File: src/rtl/tl_ul_pkg.sv
// Shared TileLink-UL definitions for the SRAM adapter: channel opcodes,
// D-response record and the A-channel legality check.
package tl_ul_pkg;

  localparam int TL_SIZE_W   = 2;
  localparam int TL_SOURCE_W = 1;
  localparam int TL_DATA_W   = 32;
  localparam int TL_MASK_W   = TL_DATA_W / 8;

  typedef enum logic [2:0] {
    PUT_FULL    = 3'd0,
    PUT_PARTIAL = 3'd1,
    GET         = 3'd4
  } a_opcode_e;

  typedef enum logic [2:0] {
    ACK      = 3'd0,
    ACK_DATA = 3'd1
  } d_opcode_e;

  typedef struct packed {
    logic [2:0]             opcode;
    logic [TL_SIZE_W-1:0]   size;
    logic [TL_SOURCE_W-1:0] source;
    logic                   denied;
    logic [TL_DATA_W-1:0]   data;
  } d_resp_t;

  // Known opcode, at most one word, naturally aligned, at least one lane.
  function automatic logic a_is_legal(input logic [2:0] opcode,
                                      input logic [TL_SIZE_W-1:0] size,
                                      input logic [1:0] addr_lo,
                                      input logic [TL_MASK_W-1:0] mask);
    logic op_ok;
    logic align_ok;
    op_ok = (opcode == PUT_FULL) || (opcode == PUT_PARTIAL) || (opcode == GET);
    case (size)
      2'd0:    align_ok = 1'b1;
      2'd1:    align_ok = !addr_lo[0];
      2'd2:    align_ok = (addr_lo == 2'b00);
      default: align_ok = 1'b0;
    endcase
    return op_ok && align_ok && (|mask);
  endfunction

endpackage

File: src/rtl/tl_resp_fifo2.sv
// Two-entry in-order FIFO of D-channel responses; head is read straight
// from the entry registers.
module tl_resp_fifo2
  import tl_ul_pkg::*;
(
  input  logic    clock,
  input  logic    reset_n,
  input  logic    push,
  input  d_resp_t push_data,
  input  logic    pop,
  output d_resp_t head,
  output logic    empty
);

  d_resp_t    mem_q [2];
  d_resp_t    mem_d [2];
  logic       wr_ptr_q, wr_ptr_d;
  logic       rd_ptr_q, rd_ptr_d;
  logic [1:0] count_q, count_d;

  for (genvar gi = 0; gi < 2; gi++) begin : g_entry
    assign mem_d[gi] = (push && (wr_ptr_q == 1'(gi))) ? push_data : mem_q[gi];

    always_ff @(posedge clock or negedge reset_n) begin
      if (!reset_n) mem_q[gi] <= '0;
      else          mem_q[gi] <= mem_d[gi];
    end
  end

  always_comb begin
    wr_ptr_d = wr_ptr_q ^ push;
    rd_ptr_d = rd_ptr_q ^ pop;
    count_d  = count_q + 2'(push) - 2'(pop);
  end

  always_ff @(posedge clock or negedge reset_n) begin
    if (!reset_n) begin
      wr_ptr_q <= 1'b0;
      rd_ptr_q <= 1'b0;
      count_q  <= 2'd0;
    end else begin
      wr_ptr_q <= wr_ptr_d;
      rd_ptr_q <= rd_ptr_d;
      count_q  <= count_d;
    end
  end

  assign head  = mem_q[rd_ptr_q];
  assign empty = (count_q == 2'd0);

endmodule

File: src/rtl/tl_ul_sram_adapter.sv
// TileLink-UL slave terminus: single-beat A requests drive a 1-cycle SRAM,
// acks return through a stage register and a 2-entry response FIFO.
module tl_ul_sram_adapter
  import tl_ul_pkg::*;
#(
  parameter int ADDR_W   = 15,
  parameter int DATA_W   = 32,
  parameter int SIZE_W   = 2,
  parameter int SOURCE_W = 1
) (
  input  logic                clock,
  input  logic                reset_n,
  input  logic                a_valid,
  output logic                a_ready,
  input  logic [2:0]          a_opcode,
  input  logic [2:0]          a_param,
  input  logic [SIZE_W-1:0]   a_size,
  input  logic [SOURCE_W-1:0] a_source,
  input  logic [ADDR_W-1:0]   a_address,
  input  logic [DATA_W/8-1:0] a_mask,
  input  logic [DATA_W-1:0]   a_data,
  output logic                d_valid,
  input  logic                d_ready,
  output logic [2:0]          d_opcode,
  output logic [1:0]          d_param,
  output logic [SIZE_W-1:0]   d_size,
  output logic [SOURCE_W-1:0] d_source,
  output logic                d_denied,
  output logic [DATA_W-1:0]   d_data,
  output logic                sram_req,
  output logic                sram_we,
  output logic [ADDR_W-3:0]   sram_addr,
  output logic [DATA_W/8-1:0] sram_wmask,
  output logic [DATA_W-1:0]   sram_wdata,
  input  logic [DATA_W-1:0]   sram_rdata
);

  logic                a_ready_q, a_ready_d;
  logic [1:0]          credit_q, credit_d;
  logic                st_valid_q, st_valid_d;
  logic                st_is_get_q, st_is_get_d;
  logic [SIZE_W-1:0]   st_size_q, st_size_d;
  logic [SOURCE_W-1:0] st_source_q, st_source_d;
  logic                st_denied_q, st_denied_d;

  logic    accept, legal, deq;
  logic    fifo_push, fifo_pop, fifo_empty;
  d_resp_t stage_resp, fifo_head, d_resp;
  logic    unused_a_param;

  assign unused_a_param = ^a_param;

  always_comb begin
    legal  = a_is_legal(a_opcode, a_size, a_address[1:0], a_mask);
    accept = a_valid && a_ready_q;

    sram_req   = accept && legal;
    sram_we    = (a_opcode != GET);
    sram_wmask = (a_opcode == PUT_FULL) ? '1 : a_mask;
    sram_addr  = a_address[ADDR_W-1:2];
    sram_wdata = a_data;

    // sram_rdata is only valid this one cycle, so it is folded in here.
    stage_resp.opcode = st_is_get_q ? ACK_DATA : ACK;
    stage_resp.size   = st_size_q;
    stage_resp.source = st_source_q;
    stage_resp.denied = st_denied_q;
    stage_resp.data   = (st_is_get_q && !st_denied_q) ? sram_rdata : '0;

    // An empty FIFO lets the stage present directly; if taken, skip the push.
    d_valid   = st_valid_q || !fifo_empty;
    d_resp    = fifo_empty ? stage_resp : fifo_head;
    deq       = d_valid && d_ready;
    fifo_pop  = !fifo_empty && d_ready;
    fifo_push = st_valid_q && !(fifo_empty && d_ready);

    credit_d  = credit_q + 2'(accept) - 2'(deq);
    a_ready_d = (credit_d < 2'd2);

    st_valid_d  = accept;
    st_is_get_d = (a_opcode == GET);
    st_size_d   = a_size;
    st_source_d = a_source;
    st_denied_d = !legal;
  end

  always_ff @(posedge clock or negedge reset_n) begin
    if (!reset_n) begin
      a_ready_q   <= 1'b0;
      credit_q    <= 2'd0;
      st_valid_q  <= 1'b0;
      st_is_get_q <= 1'b0;
      st_size_q   <= '0;
      st_source_q <= '0;
      st_denied_q <= 1'b0;
    end else begin
      a_ready_q   <= a_ready_d;
      credit_q    <= credit_d;
      st_valid_q  <= st_valid_d;
      st_is_get_q <= st_is_get_d;
      st_size_q   <= st_size_d;
      st_source_q <= st_source_d;
      st_denied_q <= st_denied_d;
    end
  end

  tl_resp_fifo2 u_fifo (
    .clock     (clock),
    .reset_n   (reset_n),
    .push      (fifo_push),
    .push_data (stage_resp),
    .pop       (fifo_pop),
    .head      (fifo_head),
    .empty     (fifo_empty)
  );

  assign a_ready  = a_ready_q;
  assign d_opcode = d_resp.opcode;
  assign d_param  = 2'b00;
  assign d_size   = d_resp.size;
  assign d_source = d_resp.source;
  assign d_denied = d_resp.denied;
  assign d_data   = d_resp.data;

endmodule
File: config.mk
export PLATFORM = ihp-sg13g2
export DESIGN_NAME = tl_ul_sram_adapter
export DESIGN_NICKNAME = d
export VERILOG_FILES = /design/src/rtl/tl_ul_pkg.sv /design/src/rtl/tl_resp_fifo2.sv /design/src/rtl/tl_ul_sram_adapter.sv
export SDC_FILE = /design/constraint.sdc
export NUM_CORES = 1
export LEC_CHECK = 0
export BUFFER_PORTS_ARGS = -buffer_cell sg13g2_buf_4
export CAP_MARGIN = 40
export CORE_MARGIN = 20
export CORE_UTILIZATION = 50
export CTS_BUF_LIST = sg13g2_buf_8
export CTS_CLUSTER_SIZE = 7
export DETAILED_ROUTE_END_ITERATION = 8
export GPL_ROUTABILITY_DRIVEN = 0
export PLACE_DENSITY = 0.81
export SYNTH_ARGS = -nofsm -noshare
export SYNTH_HDL_FRONTEND = slang
export SYNTH_SLANG_ARGS = --single-unit
File: constraint.sdc
create_clock -name clock -period 2.66 [get_ports clock]
set_input_delay 0.133 -clock clock [delete_from_list [all_inputs] [get_ports clock]]
set_output_delay 0.133 -clock clock [all_outputs]
set_load 0.005 [all_outputs]
[Word-level counts from Yosys, hierarchy flattened]
Index checks and enable logic that the tools add are counted.
Widths: inputs -> output; s select.
Word-level totals
  register bits after elaboration: 91
  input bits: 96
  output and inout bits: 94
  logic and storage cells: 67
Cells by class
  add/sub/neg operators: 4
  $lt $le $gt $ge: 2
  equality and inequality tests: 5
  muxes and demuxes: 8
  bitwise operators: 4
  reductions and logical operators: 24
Operator list (number)
  $mux 39: 4
  $mux 32: 1
  $logic_and 1x1->1: 11
  $logic_not 2->1: 3
  $logic_not 1->1: 5
  $add 2x1->2: 2
  $mux 4: 1
  $reduce_or 4->1: 1
  $sub 2x1->2: 2
  $eq 3x1->1 const B: 1
  $eq 3x3->1 const B: 1
  $logic_not 3->1: 1
  $logic_or 1x1->1: 3
  $ne 3x3->1 const B: 1
  $pmux 1 s3: 1
  $eq 2x1->1 const B: 1
  $eq 2x2->1 const B: 1
  $ge 2x2->1 const B: 1
  $lt 2x2->1 const B: 1
  $not 1->2: 1
  $xor 1x1->1: 2
  $mux 1: 1
  $not 1->1: 1

[Depth between registers and ports, before layout]
Gate-level depths: netlist (run 1).
  word-level depth: 6
  depth in mapped cells: 6
  gate-level depth less buffers: 4

[Cells and area by module]
Synthesis (run 1) repeated with hierarchy kept, for this count alone.
Unflattened totals
  cell total of the unflattened synthesis: 389
  area total of the unflattened synthesis: 8681.9 µm²
By module, submodules not included
  tl_resp_fifo2: times used 1, cells each 223, area an instance 6441.1 µm², seq. area each 4017.1 µm²
  tl_ul_sram_adapter: times used 1, cells each 166, area an instance 2240.8 µm², seq. area each 440.9 µm²

[Least setup slack after synthesis (run 1)]
No wires, ideal clock.
  path type: reg2reg
  start point: reg u_fifo.count_q[0]
  end point: reg a_ready_q, in the netlist a_ready
  library setup time: 0.123 ns
  data arrival time: 0.843 ns
  required time: 2.537 ns
  path slack: 1.694 ns
  stages on the path, launching flop included: 6
  path buffers: 1
  clock period less this slack: 0.966 ns
  cells stage by stage: dfrbpq_1 > or2_1 > buf_4 > o21ai_1 > mux2_2 > xor2_1
On the way
  word-level cells in the longest chain between the ends: 6
RTL lines
  start, declared: line tl_resp_fifo2.sv:19  | logic [1:0] count_q, count_d;
  start signal, assigned: line tl_resp_fifo2.sv:44  | count_q <= count_d;
  $logic_not 2->1: line tl_resp_fifo2.sv:49  | assign empty = (count_q == 2'd0);
  $logic_not 1->1: line tl_ul_sram_adapter.sv:71  | d_valid = st_valid_q || !fifo_empty;
  $logic_or 1x1->1: line tl_ul_sram_adapter.sv:71
  $logic_and 1x1->1: line tl_ul_sram_adapter.sv:73  | deq = d_valid && d_ready;
  $sub 2x1->2: line tl_ul_sram_adapter.sv:77  | credit_d = credit_q + 2'(accept) - 2'(deq);
  $lt 2x2->1: line tl_ul_sram_adapter.sv:78  | a_ready_d = (credit_d < 2'd2);
  named net a_ready_d: line tl_ul_sram_adapter.sv:38  | logic a_ready_q, a_ready_d;
  end signal, assigned: line tl_ul_sram_adapter.sv:97  | a_ready_q <= a_ready_d;
  end, declared: line tl_ul_sram_adapter.sv:38
The timed path passes the listed nets, and every way through them passes these cells.
A chain may end at the register's enable or synchronous reset.

[Final worst setup path (run 1)]
  start point: reg st_is_get_q
  end point: out d_data[30]
On the way
  word-level cells in the longest chain between the ends: 3
RTL lines
  start, declared: line tl_ul_sram_adapter.sv:41  | logic st_is_get_q, st_is_get_d;
  start signal, assigned: line tl_ul_sram_adapter.sv:100  | st_is_get_q <= st_is_get_d;
  $logic_and 1x1->1: line tl_ul_sram_adapter.sv:68  | stage_resp.data = (st_is_get_q && !st_denied_q) ? sram_rdata : '0;
  $mux 32: line tl_ul_sram_adapter.sv:68
  $mux 39: line tl_ul_sram_adapter.sv:72  | d_resp = fifo_empty ? stage_resp : fifo_head;
  end, declared: line tl_ul_sram_adapter.sv:29  | output logic [DATA_W-1:0] d_data,
No other way between the ends.

==> flow_summary.json, run 1 <==
{
  "power_leakage_nw": 466.4,
  "overflow": 0,
  "drt-vias-per-instance": 6.181,
  "std_cell_rows": 33,
  "antenna_found_initial": 0,
  "grt_pass1_vias": 3438,
  "slew_violations": 0,
  "final_common_cell": "mux2_1",
  "post-route-min-period_ns": 1.749,
  "cts.sinks": 87,
  "die_w_um": 169.3,
  "grt_usage_pct": 7.142,
  "area_delta_synth_final_pct": 17.91,
  "drt-initial-drc-count": 119,
  "utilization_pct": 61.19,
  "synth-seq-cells": 87,
  "final_cell_mix": "138 x mux2_1, 92 x buf_4, 87 x dfrbpq_1",
  "drt-metal2-wl_mm": 7.454,
  "tightest_slew_ns": 0.4154,
  "maxCapViolations": 0,
  "max_slew_margin_pct": 83.43,
  "clk_path_buf_depth": 2,
  "critPathMaxStageDelay_ns": 0.37,
  "cts_tree": "built",
  "fmax_mhz": 571.7,
  "wl_mm": 14.60,
  "n_tap_cell": 0,
  "drc_errors": 0,
  "worstPathMaxFanout": 8,
  "wl_metal4_um": 284,
  "htree_levels": 4,
  "cts_buffers": 17,
  "end_kind": "output pin",
  "routed-wl-metal3_mm": 6.864,
  "syn_area_um2": 8359,
  "dieArea_um2": 28660,
  "io_buffers": 92,
  "hold_path.class": "in -> reg",
  "nNetsFinal": 580,
  "cp_data_required_time_ns": 2.53,
  "yosys_warnings": 1,
  "wl_per_cell_um": 29.74,
  "crit_type": "reg -> out",
  "worstPathCellList": "nor2b_1 > buf_1 > buf_1 > and2_1 > mux2_1 > buf_4",
  "finalCritPeriodShare_pct": 65.76,
  "ir_drop_v": 0.005487,
  "drv_fanout": 1,
  "synth.distinct_cells": 27,
  "setup_violations": 0,
  "grt_max_degree": 17,
  "ant_nets": 0,
  "via_count": 3035,
  "grt_pass1_wl_mm": 22.98,
  "timing.final.hold_violations": 0,
  "io_pins": 190,
  "cts.clk_slew.worst_paths_ns": 0.03,
  "initial_core_util_pct": 51.90,
  "p_per_area_nw_per_um2": 393.5,
  "rsz0062_at_grt": "false",
  "path_common_cell": "buf_1",
  "syn_avg_cell_area_um2": 21.16,
  "yosysSeqAreaShare_pct": 50.99,
  "hpwl_mm": 11.27,
  "insertion_delay_ns": 0.23,
  "crit_path_start_kind": "flop",
  "skew_ns": 0.003560,
  "final.setup.tns_ns": 0,
  "netlist_instances": 395,
  "die_h_um": 169.3,
  "diodes": 0,
  "cts-root-buf": "buf_8",
  "coreArea_um2": 16110,
  "slowest_stage": "nor2b_1",
  "drive_gt1_share_pct": 23.01,
  "worstPathArrival_ns": 1.62,
  "violations": "max-fanout violations",
  "status": "complete, but fails checks",
  "first_pass_iters": 4
}
==> flip-flops by register name, indices dropped and copies added (netlist names) <==
register and count:
a_ready 1, credit_q 2, st_denied_q 1, st_is_get_q 1
st_size_q 2, st_source_q 1, st_valid_q 1, u_fifo.count_q 2
u_fifo.mem_q 74, u_fifo.rd_ptr_q 1, u_fifo.wr_ptr_q 1
==> synth_stat cells, drive strengths merged <==
library cell  number  area share [%]
and3               1            0.15
xnor2              4            0.69
a21oi             10             1.2
buf               71             8.0
nand3b             1            0.15
o21ai              8            0.87
nand2b             1            0.11
nor3               3            0.33
nor2b              9             1.0
xor2               2            0.35
nor4               1            0.13
mux2             139              30
or2                5            0.54
inv                3            0.20
and2              32             3.5
dfrbpq            87              51
nor2               5            0.48
nand3              1            0.11
nand2             11            0.96
tielo              1           0.087
==> final timing paths <==
kind                                              from                           end  slack [ns]  cells after the start
max                              st_is_get_q$_DFF_PN0_                    d_data[30]        0.91                      6
min                                        a_opcode[2]         st_is_get_q$_DFF_PN0_        0.09                      3
max reg2reg                u_fifo.count_q[0]$_DFF_PN0_  u_fifo.mem_q[72]$_DFFE_PN0P_        1.15                      6
min reg2reg                      credit_q[1]$_DFF_PN0_             a_ready$_DFF_PN0_        0.29                      1
max in group asynchronous                      reset_n   u_fifo.count_q[0]$_DFF_PN0_        1.76                      4
min in group asynchronous                      reset_n   u_fifo.mem_q[0]$_DFFE_PN0P_        0.11                      1
==> final cells by class <==
class | instances | area [um2]
Clock buffer | 17 | 401.0
Clock inverter | 9 | 48.99
Fill cell | 785 | 6251
Inverter | 3 | 16.33
Multi-Input combinational cell | 233 | 3402
Sequential cell | 87 | 4262
Tie cell | 4 | 29.03
Timing Repair Buffer | 138 | 1696
==> timing repair <==
item,CTS,global route
gates resized for setup,0,0
setup buffers,0,0
hold buffers,3,0
endpoints found under the hold margin,3,0
setup endpoints to repair,0,0
==> where the power goes <==
part,switching (mW),internal [mW]
clock network,0.329,0.475
logic,0.394,0.597
registers,0.0727,2.01
total,0.795,3.08
==> cell families (layout without fill, tap and decap cells) <==
logic type,after synthesis,after routing,share of synthesized area [%]
and+or+nand+nor,70,70,7.445
AOI/OAI and AO/OA,18,18,2.019
xor gates and xnor gates,6,6,1.042
muxes,139,139,30.19
buffers and inverters,74,167,8.227
other,1,4,0.08682
DFF,87,87,50.99
==> metal layers <==
layer / GRT usage [%] / part of all wire (%) / up-vias
Metal2: 17.58 / 51 / 1416
Metal4: 0.3852 / 1.9 / 0
Metal5: 0 / 0 / -
Metal3: 11.38 / 47 / 59
Metal1: - / - / 1560
==> worst max-delay path: cells and delay by family, from the launching register on <==
kind / cells / cell delay, ns
AND/OR/NAND/NOR: 2 / 0.53
buffers and inverters: 3 / 0.53
flip-flops: 1 / 0.20
multiplexers: 1 / 0.13
==> through the flow <==
stage / std cells / cell area, um2 / setup WS [ns] / power, mW / hold WS, ns
final: 491 / 9856 / 0.9107 / 3.879 / 0.09475
after CTS: 491 / 9856 / 0.8132 / 3.908 / 0.07750
after floorplan: 398 / 8381 / 1.694 / 2.870 / 0.1652
after global routing: 491 / 9856 / 0.7082 / 4.038 / 0.09841
after global placement: 462 / 9357 / 1.131 / 3.079 / 0.2281
after detailed placement: 462 / 9357 / 1.103 / 3.099 / 0.2257
Power figures use the tool's default switching activity.
==> run 2, diff against run 1 <==
==> constraint.sdc (replaced) <==
create_clock -name clock -period 1.8 [get_ports clock]
set_input_delay 0.09 -clock clock [delete_from_list [all_inputs] [get_ports clock]]
set_output_delay 0.09 -clock clock [all_outputs]
set_load 0.005 [all_outputs]
==> run 2 against run 1 <==
The flow still finishes with violations (max-fanout violations); combinational power is 47% higher; sequential share of layout area is 0.16 points lower; count of clock-buffer cells in the layout stayed put; sequential power is 49% higher; global-route usage hardly changed; core utilization is 0.23 points higher; worst setup slack worse by 0.60 ns.
==> flow_summary.json, run 2 (same netlist as run 1, synthesis figures left out) <==
{
  "worstPathArrival_ns": 1.40,
  "cts_buffers": 17,
  "n_tap_cell": 0,
  "overflow": 0,
  "dp_cells": 465,
  "fillCellCount": 761,
  "setup_violations": 0,
  "skew_ns": 0.006051,
  "initial_core_util_pct": 51.90,
  "cts.sinks": 87,
  "dieArea_um2": 28660,
  "drc_errors": 0,
  "tightest_slew_ns": 0.2715,
  "cts.clk_slew.worst_paths_ns": 0.03,
  "violations": "max-fanout violations",
  "timing.final.hold_violations": 0,
  "cp.buffers_inverters": 3,
  "instances_no_fill": 494,
  "final.setup.tns_ns": 0,
  "p_per_area_nw_per_um2": 580.3,
  "drv_fanout": 1,
  "fmax_mhz": 671.9,
  "insertion_delay_ns": 0.23,
  "finalCritPeriodShare_pct": 82.68,
  "nNetsFinal": 583,
  "max_slew_margin_pct": 89.17,
  "io_pins": 190,
  "cp_data_required_time_ns": 1.71,
  "io_buffers": 92,
  "final_common_cell": "mux2_1",
  "hpwl_mm": 11.48,
  "cts_resized": 0,
  "hold_path.class": "in -> reg",
  "drive_gt1_share_pct": 24.49,
  "worstPathCellList": "or2_1 > buf_2 > buf_2 > mux2_1 > buf_4",
  "final_cell_mix": "138 x mux2_1, 92 x buf_4, 87 x dfrbpq_1",
  "drt-vias-per-instance": 6.128,
  "ant_nets": 0,
  "status": "complete, but fails checks",
  "crit_family": "buffers and inverters",
  "maxCapViolations": 0,
  "drt-initial-drc-count": 88,
  "die_w_um": 169.3,
  "area_delta_synth_final_pct": 18.34,
  "slew_violations": 0,
  "worstPathMaxFanout": 8,
  "ir_drop_v": 0.01420,
  "crit_path_start_kind": "flop",
  "grt_pass1_vias": 3492,
  "cts-root-buf": "buf_8",
  "rsz0062_at_grt": "false",
  "via_count": 3027,
  "cts_tree": "built",
  "slowest_stage": "or2_1",
  "crit_type": "reg -> out",
  "largest_reg_flops": 74,
  "post-route-min-period_ns": 1.488,
  "top_register": "u_fifo.mem_q",
  "die_h_um": 169.3,
  "end_kind": "output pin",
  "grt_usage_pct": 7.170,
  "first_pass_iters": 4,
  "std_cell_rows": 33,
  "antenna_found_initial": 0,
  "path_common_cell": "buf_2",
  "clk_path_buf_depth": 2,
  "diodes": 0,
  "power_leakage_nw": 470.1,
  "grt_pass1_wl_mm": 23.22,
  "wl_mm": 14.57,
  "coreArea_um2": 16110,
  "critPathMaxStageDelay_ns": 0.26,
  "wl_per_cell_um": 29.50,
  "grt_max_degree": 17,
  "htree_levels": 4
}
## run 2: changes by cell type in the layout (fill, tap and decap cells not counted)
cell / change
buf_1: -5
buf_2: +8
## run 2: worst reg2reg max path, delay by kind of cell (launching register included)
kind / cells / stage delay [ns]
mux: 1 / 0.16
simple gates: 2 / 0.36
flops: 1 / 0.24
compound gates: 1 / 0.11
buf+inv: 2 / 0.39
## run 2: metrics by stage
step           power, mW  cell area [um2]  util [%]  setup slack (ns)  hold slack, ns
2_1_floorplan      4.242             8381         -            0.8340          0.1222
3_3_place_gp       4.557             9393     58.32            0.4609          0.1800
3_5_place_dp       4.587             9393     58.32            0.4539          0.1800
4_1_cts            5.789             9892     61.42            0.2766         0.05004
5_1_grt            5.961             9892     61.42            0.1797         0.05311
6_report           5.740             9892     61.42            0.3117         0.06866
## run 2: area by class of cell
| class | count | area (um2) | area share [%] |
|---|---|---|---|
| tie cells | 4 | 29.03 | 0.2935 |
| repair buffers | 141 | 1733 | 17.52 |
| inverters | 3 | 16.33 | 0.1651 |
| flip-flops and latches | 87 | 4262 | 43.09 |
| multi-input cells | 233 | 3402 | 34.39 |
| clock inverters | 9 | 48.99 | 0.4952 |
| clock buffers | 17 | 401.0 | 4.054 |
## run 2: path summary, 6_finish.rpt
| check | end | cells after the start | slack (ns) | startpoint |
|---|---|---|---|---|
| worst max-delay path | d_data[12] | 5 | 0.31 | u_fifo.count_q[0]$_DFF_PN0_ |
| max in group asynchronous | u_fifo.mem_q[67]$_DFFE_PN0P_ | 3 | 1.19 | reset_n |
| min in group asynchronous | u_fifo.mem_q[1]$_DFFE_PN0P_ | 1 | 0.08 | reset_n |
| worst max register to register | u_fifo.mem_q[9]$_DFFE_PN0P_ | 6 | 0.41 | u_fifo.count_q[0]$_DFF_PN0_ |
| worst min register to register | credit_q[1]$_DFF_PN0_ | 1 | 0.29 | credit_q[1]$_DFF_PN0_ |
| worst min-delay path | st_is_get_q$_DFF_PN0_ | 3 | 0.07 | a_opcode[2] |
## run 2: timing repair
| item | in CTS | in global routing |
|---|---|---|
| setup buffers | 0 | 0 |
| hold buffers | 3 | 0 |
| hold endpoints to repair | 3 | 0 |
## run 2: per-layer routing
layer	global-route usage [%]	wire, um	vias up
Metal2	17.17	7477	1410
Metal5	0	0	-
Metal3	11.71	6811	55
Metal4	0.4815	285	0
Metal1	-	-	1562
## run 2: power by group
| group | internal [mW] | switching (mW) | total, mW |
|---|---|---|---|
| sequential | 2.97 | 0.120 | 3.09 |
| clock | 0.702 | 0.487 | 1.19 |
| combinational | 0.887 | 0.571 | 1.46 |
==> run 3, diff against run 2 <==
--- a/config.mk
+++ b/config.mk
@@ -5,6 +5,7 @@
 export SDC_FILE = /design/constraint.sdc
 export NUM_CORES = 1
 export LEC_CHECK = 0
+export ABC_AREA = 1
 export BUFFER_PORTS_ARGS = -buffer_cell sg13g2_buf_4
 export CAP_MARGIN = 40
 export CORE_MARGIN = 20
==> constraint.sdc (replaced) <==
create_clock -name clock -period 1.5 [get_ports clock]
set_input_delay 0.075 -clock clock [delete_from_list [all_inputs] [get_ports clock]]
set_output_delay 0.075 -clock clock [all_outputs]
set_load 0.005 [all_outputs]
==> run 3 against run 2 <==
The flow still finishes with violations (max-fanout violations); power increased by 32%; synthesized area about the same; synthesized cell count increased by 42%; final cell count increased by 37%; final area increased by 1.2%; non-clock buffer count increased by 30; via count increased by 32%; count of clock-buffer cells in the layout unchanged; sequential share of layout area decreased by 0.52 points; largest cell class unchanged; largest power group unchanged.
==> flow_summary.json, run 3 <==
{
  "cts_buffers": 17,
  "drc_errors": 0,
  "diodes": 0,
  "coreArea_um2": 16050,
  "setup_violations": 0,
  "p_per_area_nw_per_um2": 757.6,
  "ant_nets": 0,
  "min_delay_worst_endpoint": "u_fifo.mem_q[2]$_DFFE_PN0P_",
  "area_delta_synth_final_pct": 19.85,
  "synth.distinct_cells": 23,
  "grt_pass1_wl_mm": 25.51,
  "power_leakage_nw": 450.4,
  "wl_mm": 16.25,
  "first_pass_iters": 5,
  "regToRegStartpoint": "u_fifo.count_q[1]$_DFF_PN0_",
  "yosys.cell_count.top_type": "nand2_1",
  "hold_path.class": "in -> reg",
  "grt_max_degree": 17,
  "rsz0062_at_grt": "false",
  "maxCapViolations": 0,
  "worstPathMaxFanout": 8,
  "cts-root-buf": "buf_8",
  "overflow": 0,
  "drive_gt1_share_pct": 18.61,
  "yosysSeqAreaShare_pct": 51.01,
  "drt-initial-drc-count": 182,
  "final.setup.tns_ns": 0,
  "clk_path_buf_depth": 2,
  "nNetsFinal": 766,
  "yosysTopAreaCellShare_pct": 51.01,
  "slew_violations": 0,
  "synth_comb_area_leader": "simple AND/OR/NAND/NOR gates",
  "initial_core_util_pct": 52.07,
  "holdCritStartpoint": "sram_rdata[2]",
  "cts.clk_slew.worst_paths_ns": 0.03,
  "syn_avg_cell_area_um2": 14.89,
  "yosys.area_share.simple_pct": 23.93,
  "top_register": "u_fifo.mem_q",
  "wl_per_cell_um": 24.00,
  "r2r-end": "u_fifo.mem_q[66]$_DFFE_PN0P_",
  "n_tap_cell": 0,
  "fmax_mhz": 724.5,
  "worstPathArrival_ns": 1.31,
  "antenna_found_initial": 0,
  "reg2reg_slack_ns": 0.21,
  "violations": "max-fanout violations",
  "synth_compound_area_share_pct": 13.53,
  "skew_ns": 0.005025,
  "status": "complete, but fails checks",
  "dieArea_um2": 28650,
  "io_pins": 190,
  "grt_usage_pct": 7.742,
  "synthFlopType": "dfrbpq_1",
  "syn_area_um2": 8355,
  "setup_slack_ns": 0.1198,
  "ir_drop_v": 0.009549,
  "placed_area_um2": 9446,
  "cp_data_required_time_ns": 1.42,
  "final_cell_mix": "129 x nand2_1, 109 x o21ai_1, 93 x buf_4",
  "max_slew_margin_pct": 90.11,
  "synth_area_leader_cell": "dfrbpq_1",
  "cts_resized": 0,
  "timing.final.hold_violations": 0,
  "fin_area_um2": 10010,
  "via_count": 4008,
  "grt_pass1_vias": 4078,
  "finalCritPeriodShare_pct": 92.01,
  "power_mw": 7.587,
  "fillCellCount": 799,
  "io_buffers": 92,
  "synth_area_leaders": "dfrbpq_1 51%, o21ai_1 12%, nand2_1 11%",
  "cts_tree": "built",
  "std_cell_rows": 33,
  "drv_fanout": 1,
  "largest_reg_flops": 74,
  "die_w_um": 169.3,
  "synth-seq-cells": 87,
  "min_path_cells": 3,
  "final_common_cell": "nand2_1",
  "synthTopCellsByCount": "129 x nand2_1, 109 x o21ai_1, 87 x dfrbpq_1",
  "synth-xor-area-share_pct": 0.6949,
  "hpwl_mm": 12.75,
  "htree_levels": 4,
  "netlist_instances": 561,
  "insertion_delay_ns": 0.23,
  "synthMuxAreaShare_pct": 0,
  "finalHoldWorstSlack_ns": 0.06738,
  "die_h_um": 169.3,
  "cts.sinks": 87,
  "tightest_slew_ns": 0.2480,
  "crit_path_start_kind": "flop",
  "crit_type": "reg -> out",
  "r2r_cells": 8,
  "post-route-min-period_ns": 1.380,
  "yosys_warnings": 1,
  "pre_cts_ws_ns": 0.2568,
  "drt-vias-per-instance": 5.920,
  "end_kind": "output pin"
}
==> run 3: worst max path at each step <==
stage	startpoint	cells past startpoint	slack [ns]	endpoint
floorplan	u_fifo.count_q[0]$_DFF_PN0_	6	0.68	u_fifo.mem_q[75]$_DFFE_PN0P_
global placement	u_fifo.count_q[0]$_DFF_PN0_	7	0.31	u_fifo.mem_q[62]$_DFFE_PN0P_
detailed placement	u_fifo.count_q[0]$_DFF_PN0_	7	0.26	u_fifo.mem_q[66]$_DFFE_PN0P_
CTS	st_is_get_q$_DFF_PN0_	6	0.07	d_data[11]
global route	st_is_get_q$_DFF_PN0_	6	0.006	d_data[11]
finish	st_is_get_q$_DFF_PN0_	7	0.12	d_data[20]
==> run 3: routing by layer <==
metal,share of wire [%],vias up,global-route usage (%),routed length (um)
Metal1,-,2073,-,-
Metal2,54,1833,19.80,8840
Metal3,43,96,11.94,7035
Metal4,2.0,6,0.1761,326
Metal5,0.29,-,0,47
==> run 3: metrics by stage <==
stage / instances / util, %
4_1_cts: 672 / 62.18
6_report: 677 / 62.40
5_1_grt: 677 / 62.40
3_3_place_gp: 641 / 58.86
2_1_floorplan: 564 / -
3_5_place_dp: 641 / 58.86
==> run 3: area by class of cell <==
type | count | area, um2 | share of cell area (%)
flip-flops and latches | 87 | 4262 | 42.56
inverters | 17 | 94.35 | 0.9422
repair buffers | 171 | 1990 | 19.88
clock buffers | 17 | 401.0 | 4.004
clock inverters | 9 | 48.99 | 0.4892
multi-input cells | 372 | 3188 | 31.84
tie cells | 4 | 29.03 | 0.2899
==> run 3: cell families after synthesis <==
logic type      Yosys count
simple gates            245
compound gates          123
buf+inv                 101
flops                    87
xor+xnor                  4
other cells               1
==> run 3: report_power, final <==
group / total, mW / internal, mW / switching, mW
registers: 3.68 / 3.57 / 0.109
clock network: 1.43 / 0.842 / 0.583
logic: 2.48 / 1.13 / 1.36
==> run 3: critical path: stages, from the launching register on <==
cell and delay [ns]:
dfrbpq_1 0.17, inv_1 0.07, nor2_2 0.17, buf_2 0.18, buf_8 0.11, nand2_1 0.11
o21ai_1 0.14, buf_4 0.13
==> run 3: repair_timing <==
item / in CTS / in global routing
hold buffers: 5 / 0
setup buffers: 0 / 5
endpoints found under the hold margin: 4 / 0
setup endpoints to repair: 0 / 14
